<file path="config.mk">
export PLATFORM = asap7
export DESIGN_NAME = fifo_wr_ctrl
export DESIGN_NICKNAME = d
export VERILOG_FILES = /design/src/rtl/fifo_wr_ctrl.sv
export SDC_FILE = /design/constraint.sdc
export NUM_CORES = 1
export LEC_CHECK = 0
export BUFFER_PORTS_ARGS = -buffer_cell BUFx2_ASAP7_75t_R
export CAP_MARGIN = 20
export CORE_MARGIN = 2
export CORE_UTILIZATION = 45
export CORNER = TC
export CTS_CLUSTER_DIAMETER = 40
export DETAILED_ROUTE_END_ITERATION = 10
export PLACE_DENSITY = 0.71
export SYNTH_ARGS = -nofsm -noshare
export SYNTH_HDL_FRONTEND = slang
export SYNTH_SLANG_ARGS = --single-unit
</file>
<file path="constraint.sdc">
# times in ps, capacitances in fF
create_clock -name wCLK -period 390 [get_ports wCLK]
set_input_delay 78 -clock wCLK [delete_from_list [all_inputs] [get_ports wCLK]]
set_output_delay 78 -clock wCLK [all_outputs]
set_load 1 [all_outputs]
</file>
<file path="src/rtl/fifo_wr_ctrl.sv">
// Write-side pointer and flag controller for an asynchronous FIFO.
// Keeps the binary/Gray write pointer and synchronizes the read pointer into wCLK.
module fifo_wr_ctrl #(
  parameter int ADDR_WIDTH = 3,
  parameter int AF_MARGIN  = 2
) (
  input  logic                  wCLK,
  input  logic                  wRST,
  input  logic                  w_INC,
  input  logic [ADDR_WIDTH:0]   r_GPTR,
  input  logic                  w_OVF_CLR,
  output logic [ADDR_WIDTH-1:0] w_ADDR,
  output logic [ADDR_WIDTH:0]   w_GPTR,
  output logic                  w_FULL,
  output logic                  w_ALMOST_FULL,
  output logic [ADDR_WIDTH:0]   w_LEVEL,
  output logic                  w_OVF
);

  localparam int DEPTH = 1 << ADDR_WIDTH;
  localparam logic [ADDR_WIDTH:0] AF_THRESH = (ADDR_WIDTH+1)'(DEPTH - AF_MARGIN);

  logic [ADDR_WIDTH:0] wbin;
  logic [ADDR_WIDTH:0] wbin_next;
  logic [ADDR_WIDTH:0] wgray_next;
  logic [ADDR_WIDTH:0] rq1;
  logic [ADDR_WIDTH:0] rq2;
  logic [ADDR_WIDTH:0] rbin;
  logic [ADDR_WIDTH:0] full_pattern;
  logic                accept;
  logic                full_next;

  always_comb begin
    accept       = w_INC && !w_FULL;
    wbin_next    = wbin + {{ADDR_WIDTH{1'b0}}, accept};
    wgray_next   = (wbin_next >> 1) ^ wbin_next;
    // Full when the write pointer has lapped the read pointer: top two Gray bits inverted.
    full_pattern = {~rq2[ADDR_WIDTH:ADDR_WIDTH-1], rq2[ADDR_WIDTH-2:0]};
    full_next    = (wgray_next == full_pattern);
    rbin         = '0;
    for (int i = 0; i <= ADDR_WIDTH; i++) begin
      rbin[i] = ^(rq2 >> i);
    end
  end

  always_ff @(posedge wCLK or negedge wRST) begin
    if (!wRST) begin
      wbin   <= '0;
      w_GPTR <= '0;
      w_FULL <= 1'b0;
    end else begin
      wbin   <= wbin_next;
      w_GPTR <= wgray_next;
      w_FULL <= full_next;
    end
  end

  always_ff @(posedge wCLK or negedge wRST) begin
    if (!wRST) begin
      rq1 <= '0;
      rq2 <= '0;
    end else begin
      rq1 <= r_GPTR;
      rq2 <= rq1;
    end
  end

  // Sticky overflow: a rejected write always wins over a clear in the same cycle.
  always_ff @(posedge wCLK or negedge wRST) begin
    if (!wRST) begin
      w_OVF <= 1'b0;
    end else if (w_INC && w_FULL) begin
      w_OVF <= 1'b1;
    end else if (w_OVF_CLR) begin
      w_OVF <= 1'b0;
    end
  end

  assign w_ADDR        = wbin[ADDR_WIDTH-1:0];
  assign w_LEVEL       = wbin - rbin;
  assign w_ALMOST_FULL = (w_LEVEL >= AF_THRESH);

endmodule

</file>
# Yosys cells after proc, flatten, opt, wreduce, memory -nomap -nowiden
# Index checks and enable logic that the tools add are counted.
dict set report totals {
  romBits 0
  mem_bits_rw 0
  regBits 18
  mem_count 0
  latch_bits 0
}
dict set report op_classes {
  n_mul 0
  n_reduce_logical 8
  n_shift 0
  n_lt_le_gt_ge 1
  bitwise 2
  mux 2
  div_mod_pow 0
  eq_ne 1
  add_sub_neg 2
}
# cell count
set ops {}
lappend ops {{4-bit parity} 4}
lappend ops {{4-bit by 1-bit adder with 4-bit output} 1}
lappend ops {{4-bit equality test} 1}
lappend ops {{4-bit by 3-bit greater-or-equal comparator with 1-bit output (second input constant)} 1}
lappend ops {{4-bit subtractor} 1}
lappend ops {{3-bit by 4-bit XOR with 4-bit output} 1}
lappend ops {{1-bit logical AND} 2}
lappend ops {{1-bit 2-to-1 mux} 2}
lappend ops {{2-bit inverter} 1}
lappend ops {{2-bit nonzero test} 1}
lappend ops {{1-bit logical NOT} 1}

# Depth between registers and ports, before layout
# Gate-level depths: netlist (run 1).
dict set report logic_depth {
  depth_word 5
  ltp_mapped 8
}

# Worst setup path before layout (run 1)
# OpenSTA, ideal clock, no wires.
dict set report synth_path {
  path_kind {reg-to-output}
  from {register rq2[3]}
  to {output w_ALMOST_FULL}
  path_stages_with_launch 9
  required_time_ps 312.0
  path_slack_ps -16.6
  arrival_ps 328.6
  cell_sequence {DFFASRHQNx1 XOR2x2 XNOR2x1 XOR2x2 NAND2x1 FAx1 XOR2x2 XNOR2x2 AO32x1}
}
dict set report synth_via {
  elab_chain_len 3
  elab_cells_between_ends 6
  cone_classes {1 x add/sub; 1 x order compare; 4 x reduce/logical}
}
# element line_no
set synth_lines {}
lappend synth_lines {{start, declared} 27} ;# logic [ADDR_WIDTH:0] rq2;
lappend synth_lines {{start signal, assigned} 64} ;# rq2 <= rq1;
lappend synth_lines {{4-bit parity} 42} ;# rbin[i] = ^(rq2 >> i);
lappend synth_lines {{4-bit subtractor (*)} 80} ;# assign w_LEVEL = wbin - rbin;
lappend synth_lines {{net w_LEVEL[2]} 16} ;# output logic [ADDR_WIDTH:0] w_LEVEL,
lappend synth_lines {{4-bit by 3-bit greater-or-equal comparator with 1-bit output (*)} 81} ;# assign w_ALMOST_FULL = (w_LEVEL >= AF_THRESH);
lappend synth_lines {{end, declared} 15} ;# output logic w_ALMOST_FULL,
# Mark *: on every way through the listed nets, which the timed path passes. The rest lies on a longest branch.

# Final worst setup path (run 1)
dict set report layout_path {
  from {register rq2[2]}
  to {output w_ALMOST_FULL}
}
dict set report layout_via {
  elab_chain_len 3
  elab_cells_between_ends 5
  cone_classes {1 x add/sub; 1 x order compare; 3 x reduce/logical}
}
# element line_no
set layout_lines {}
lappend layout_lines {{4-bit parity} 42}
lappend layout_lines {{4-bit subtractor (*)} 80}
lappend layout_lines {{4-bit by 3-bit greater-or-equal comparator with 1-bit output (*)} 81}
# Mark *: on every way between the ends. The rest lies on a longest branch, timed or not.

==> results of run 1 <==
## area by class of cell
class                   count  area (um^2)
clock buffers               4       0.4228
fillers                   146        9.667
inverters                  18       0.7873
multi-input cells          46        6.007
flip-flops and latches     17        6.444
well taps                  38        1.108
tie cells                  17       0.7436
repair buffers             29        2.245
## stage by stage
| step | worst slack (ps) | area, um^2 | TNS [ps] | hold slack, ps | utilization |
|---|---|---|---|---|---|
| 3_3_place_gp | -4.305 | 17.26 | -4.305 | 46.66 | 0.6295 |
| 4_1_cts | -63.59 | 17.70 | -97.72 | 28.36 | 0.6454 |
| 6_report | -60.50 | 17.76 | -92.11 | 29.20 | 0.6475 |
| 5_1_grt | -71.93 | 17.76 | -127.0 | 25.99 | 0.6475 |
| 2_1_floorplan | -11.74 | 14.01 | -11.74 | 46.63 | - |
| 3_5_place_dp | -9.533 | 17.26 | -9.533 | 47.63 | 0.6295 |
## state kept, by name, indices dropped and copies added (netlist names)
name / cells
w_GPTR: 4
w_FULL: 1
w_OVF: 1
rq2: 4
wbin: 3
rq1: 4
## cells in the final DEF, fill, tap and decap left out, drive strengths merged
cell / count
OAI21: 1
OR2: 2
OA211: 1
OA22: 1
AOI221: 1
AND2: 1
TIEHI: 17
NOR2: 3
AO32: 1
XNOR2: 12
FA: 1
AND3: 3
OR3: 2
DFFASRHQN: 17
NAND2: 4
BUF: 33
AOI211: 1
XOR2: 4
OA21: 6
AO22: 1
AO211: 1
INV: 18
## power by group
part	leakage [nW]	internal (mW)	switching, mW
Clock	0.512	0.0186	0.0161
Combinational	7.25	0.103	0.0767
Sequential	3.00	0.0662	0.0101
Total	10.8	0.188	0.103
## worst paths after layout
check	endpoint	slack, ps	cells after the start
max	w_ALMOST_FULL	-61	9
min	rq1[1]$_DFF_PN0_	29	1
max reg2reg	w_FULL$_DFF_PN0_	128	6
min reg2reg	rq2[2]$_DFF_PN0_	42	1
max in group asynchronous	wbin[0]$_DFF_PN0_	334	1
min in group asynchronous	rq1[0]$_DFF_PN0_	35	1
## per-layer routing
| layer | up-vias | global-route usage | part of all wire |
|---|---|---|---|
| M5 | 0 | 0.01154 | 0.030 |
| M3 | 40 | 0.07340 | 0.54 |
| M1 | 332 | - | - |
| M4 | 14 | 0.01915 | 0.11 |
| M7 | - | 0 | 0 |
| M2 | 440 | 0.06215 | 0.31 |
| M6 | 0 | 0 | 0 |
## critical path: cells and delay by family, from the launching register on
family	cells	cell delay, ps
flip-flops	1	67
AND/OR/NAND/NOR	1	15
adder cells (fa/ha/maj)	1	20
AO/OA/AOI/OAI	1	30
XOR/XNOR	5	175
buffers and inverters	1	19
## repair_timing
action                     in CTS  in global routing
gates cloned                    0                  0
setup endpoints to repair       3                  3
gates resized for setup         1                  1
pin swaps                       2                  3
## cells by family (layout without fill, tap and decap cells)
logic type	Yosys count	count (layout)	synth area share
xor+xnor	16	16	0.1939
buf+inv	19	51	0.06572
flops	17	17	0.4841
other cells	1	17	0.003286
fa+ha+maj	1	1	0.01533
compound gates	14	14	0.1391
simple gates	15	15	0.09858
==> results.toml, run 1 <==
[outcome]
status = "complete, but fails checks"
violations = "setup timing"

[worst_setup_path]
arrival_ps = 373
worst_setup_path_start_kind = "register"
crit_slowest_cell = "DFFASRHQNx1"
crit_chain = "XOR2x2 > XNOR2x1 > XOR2x2 > NAND2x2 > FAx1 > XOR2x2 > XNOR2x2 > AO32x1 > BUFx3"
cpMostUsedCell = "XOR2x2"
slowest_delay_ps = 67
worstSetupEndpointType = "output port"
critPathLaunch = "rq2[2]$_DFF_PN0_"
r2r_start = "wbin[0]$_DFF_PN0_"
path_class = "register to output port"
crit_fanout = 2
crit_required_ps = 312

[global_routing]
gr-usage-all-layers = 0.03429
grt_pass1_vias = 847
grt_max_degree = 18
grt_overflow = 0
grt_pass1_wl_um = 385

[clock_tree]
cts_tree = "built"
cts_buffers = 3
postCtsHoldBufs = 0
clock-root-buffer = "BUFx2"
clk_pin_slew_ps = 30
htree_levels = 1
cts_setup_buffers = 0
cts_max_path_buffers = 2
insertion_delay_ps = 44
cts_sinks = 17

[drt]
wl_um = 230
drtPass1Iterations = 2
drt_iter0_drc = 4
wl_m2_um = 72
drc = 0
vias = 826
wl_m3_um = 125
m4_length_um = 25
avgViaCountPerCell = 4.888
wl_per_cell_um = 1.361
ant_nets = 0

[synthesis]
ys_async_sr_fraction = 1.000
ys_ff_latch = 17
synthFlopType = "DFFASRHQNx1"
syn_area_um2 = 13.31
syn_area_per_cell_um2 = 0.1604
synthTopCellsByCount = "INVx1 (18), DFFASRHQNx1 (17), XNOR2x2 (11)"
synth_seq_area_share = 0.4841
synth.top_cell.area_share = 0.4841
synth_area_leaders = "DFFASRHQNx1 (48%), XNOR2x2 (13%), INVx1 (5.9%)"
yosysUniqueCellTypes = 23
syn_inst = 83
ys_warn_count = 1
synth_top_area_cell = "DFFASRHQNx1"
synth.most_common_cell = "INVx1"

[final_layout]
drive_gt1_frac = 0.4656
fin_cells = 169
syn_to_final_growth_pct = 33.40
antennaDiodeCount = 0
finalNetCount = 141

[place]
io_buffers = 21
routabilityCongestion = 0.4755
dp.final_hpwl_um = 201.9
dp.cells = 165

[power_and_ir_drop]
peakVddDrop_uv = 8169
powerDensity_mw_per_mm2 = 16370
totalPowerFinal_mw = 0.2907
p_leak_nw = 10.76

[timing]
worst_pin_slew_ps = 71.84
clock_skew_ps = 3.474
rsz0062_at_grt = "true"
hold_viol_final = 0
fin_ws_ps = -60.50
finalWorstPathRequiredPeriod_ps = 450.5
max_freq_mhz = 2220
finalCritPeriodShare = 1.155
slew-limit-headroom = 0.7755
slew_violations = 0
finalSetupViolCount = 2

[flow_run]
maxCapViolCount = 0

[floorplan]
io_pins = 22
die_area_um2 = 89.08
num_rows = 19
die_h_um = 9.438
core-area_um2 = 27.43
start_util = 0.4854
dieWidth_um = 9.438

[worst_hold_path]
min_path_type = "input port to register"
hp-start = "r_GPTR[1]"
(Power assumes the default switching activity.)
==> run 2, diff against run 1 <==
CORE_MARGIN = unset   (was 2)
==> results.toml, run 2 (synthesis gave the netlist of run 1 again) <==
[worst_setup_path]
critPathLaunch = "rq2[3]$_DFF_PN0_"
reg2reg_to = "w_FULL$_DFF_PN0_"
crit_slowest_cell = "DFFASRHQNx1"
r2r_start = "wbin[0]$_DFF_PN0_"
r2r_cells = 6
crit_fanout = 2
arrival_ps = 370
cpMostUsedCell = "XOR2x2"
r2r_slack_ps = 138
critPathTopFamily = "XOR/XNOR gates"
path_class = "register to output port"
crit_chain = "XOR2x2 > XNOR2x1 > XOR2x2 > NAND2x1 > FAx1 > XOR2x2 > XNOR2x2 > AO32x1 > BUFx3"
slowest_delay_ps = 68
crit_buf_inv = 1
worst_setup_path_start_kind = "register"
crit_required_ps = 312
worstSetupEndpointType = "output port"

[clock_tree]
cts_buffers = 3
cts_sinks = 17
clk_pin_slew_ps = 29
clock-root-buffer = "BUFx2"
cts_setup_buffers = 0
htree_levels = 1
cts_tree = "built"
insertion_delay_ps = 44
cts_max_path_buffers = 2
postCtsHoldBufs = 0

[final_layout]
finalNetCount = 141
syn_to_final_growth_pct = 32.09
layout_commonest_cell = "BUFx2"
drive_gt1_frac = 0.4580
stdcell_area_um2 = 17.58
antennaDiodeCount = 0
final_cell_mix = "BUFx2 (23), INVx1 (18), DFFASRHQNx1 (17), TIEHIx1 (17), XNOR2x2 (11)"
fin_util = 0.6347
fin_cells = 169
top_regs = "rq1 (4), rq2 (4), w_GPTR (4)"

[place]
routabilityCongestion = 0.4742
post-place-ws_ps = -7.912
io_buffers = 21
placed_area_um2 = 17.26
dp.cells = 165
dp.final_hpwl_um = 179.8

[drt]
avgViaCountPerCell = 5.006
vias = 846
drtPass1Iterations = 2
drt_iter0_drc = 5
ant_nets = 0
wl_per_cell_um = 1.260
drc = 0
wl_um = 213

[power_and_ir_drop]
power.internal_mw = 0.1805
comb_power_share = 0.637
p_sw_frac = 0.3588
peakVddDrop_uv = 9129
p_seq_frac = 0.271
pwr-share-clk = 0.092
powerDensity_mw_per_mm2 = 16010
p_leak_nw = 10.50
power.switching_mw = 0.1010

[floorplan]
die_area_um2 = 55.32
io_pins = 22
die_h_um = 7.438
dieWidth_um = 7.438
num_rows = 19
start_util = 0.4805
core-area_um2 = 27.70

[worst_hold_path]
hp-start = "r_GPTR[3]"
hold_end = "rq1[3]$_DFF_PN0_"
holdPathStages = 1
min_path_type = "input port to register"

[timing]
finalWorstPathRequiredPeriod_ps = 448.2
finalSetupViolCount = 2
fin_ws_ps = -58.17
hold_viol_final = 0
slew-limit-headroom = 0.7741
max_freq_mhz = 2231
clock_skew_ps = 3.462
slew_violations = 0
finalCritPeriodShare = 1.149
worst_pin_slew_ps = 72.28
fin_tns_setup_ps = -87.87
rsz0062_at_grt = "true"

[global_routing]
use_m2 = 0.09273
grt.busiest_layer = "M3"
grt_overflow = 0
grt_max_degree = 18
gr-usage-all-layers = 0.05106
grt_use_m4 = 0.02029
grt_pass1_wl_um = 355
grt_use_m3 = 0.1100
grt_pass1_vias = 850

[outcome]
status = "complete, but fails checks"
violations = "setup timing"

[flow_run]
maxCapViolCount = 0
## run 2: cell types whose count changed in the layout (fill, tap and decap cells not counted)
cell     change
BUFx10       -1
BUFx3        +1
NAND2x1      +1
NAND2x2      -1
## run 2: how the worst max path moves through the flow
| stage | end | slack (ps) | cells after the start |
|---|---|---|---|
| 2_1_floorplan | w_ALMOST_FULL | -12 | 8 |
| 3_3_place_gp | w_ALMOST_FULL | -4 | 9 |
| 3_5_place_dp | w_ALMOST_FULL | -8 | 9 |
| 4_1_cts | w_ALMOST_FULL | -60 | 9 |
| 5_1_grt | w_ALMOST_FULL | -69 | 9 |
| 6_report | w_ALMOST_FULL | -58 | 9 |
## run 2: worst reg2reg max path: stages, from the launching register on
cell,delay (ps)
DFFASRHQNx1,68
BUFx3,31
OR2x2,29
OR3x1,36
XNOR2x2,30
AOI221x1,14
AND3x1,26
## run 2: layout make-up
cell class              instances  area (um^2)
clock buffers                   4       0.2916
multi-input cells              46        5.949
fillers                       155        10.12
well taps                      38        1.108
repair buffers                 29        2.260
tie cells                      17       0.7436
inverters                      18       0.7873
flip-flops and latches         17        6.444
## run 2: through the flow
step	power [mW]	hold WS, ps
4_1_cts	0.2832	28.29
3_3_place_gp	0.2536	46.74
6_report	0.2816	29.86
2_1_floorplan	0.2066	46.63
3_5_place_dp	0.2563	47.45
5_1_grt	0.2937	25.36
## run 2: routing by layer
layer  vias up  wire, um
M7           -         0
M6           0         0
M5           0        10
M4          14        13
M3          31       113
M2         469        75
M1         332         -
## run 2: power groups by stage
stage | sequential, mW | clock (mW) | combinational (mW)
floorplan | 0.0779 | 0 | 0.129
finish | 0.0762 | 0.0259 | 0.179
CTS | 0.0765 | 0.0266 | 0.180
global route | 0.0772 | 0.0285 | 0.188
global placement | 0.0772 | 0 | 0.176
detailed placement | 0.0780 | 0 | 0.178
## run 2: timing repair
item	in CTS	in global routing
pin swaps	2	0
endpoints found under the setup margin	2	3
gates resized for setup	1	1
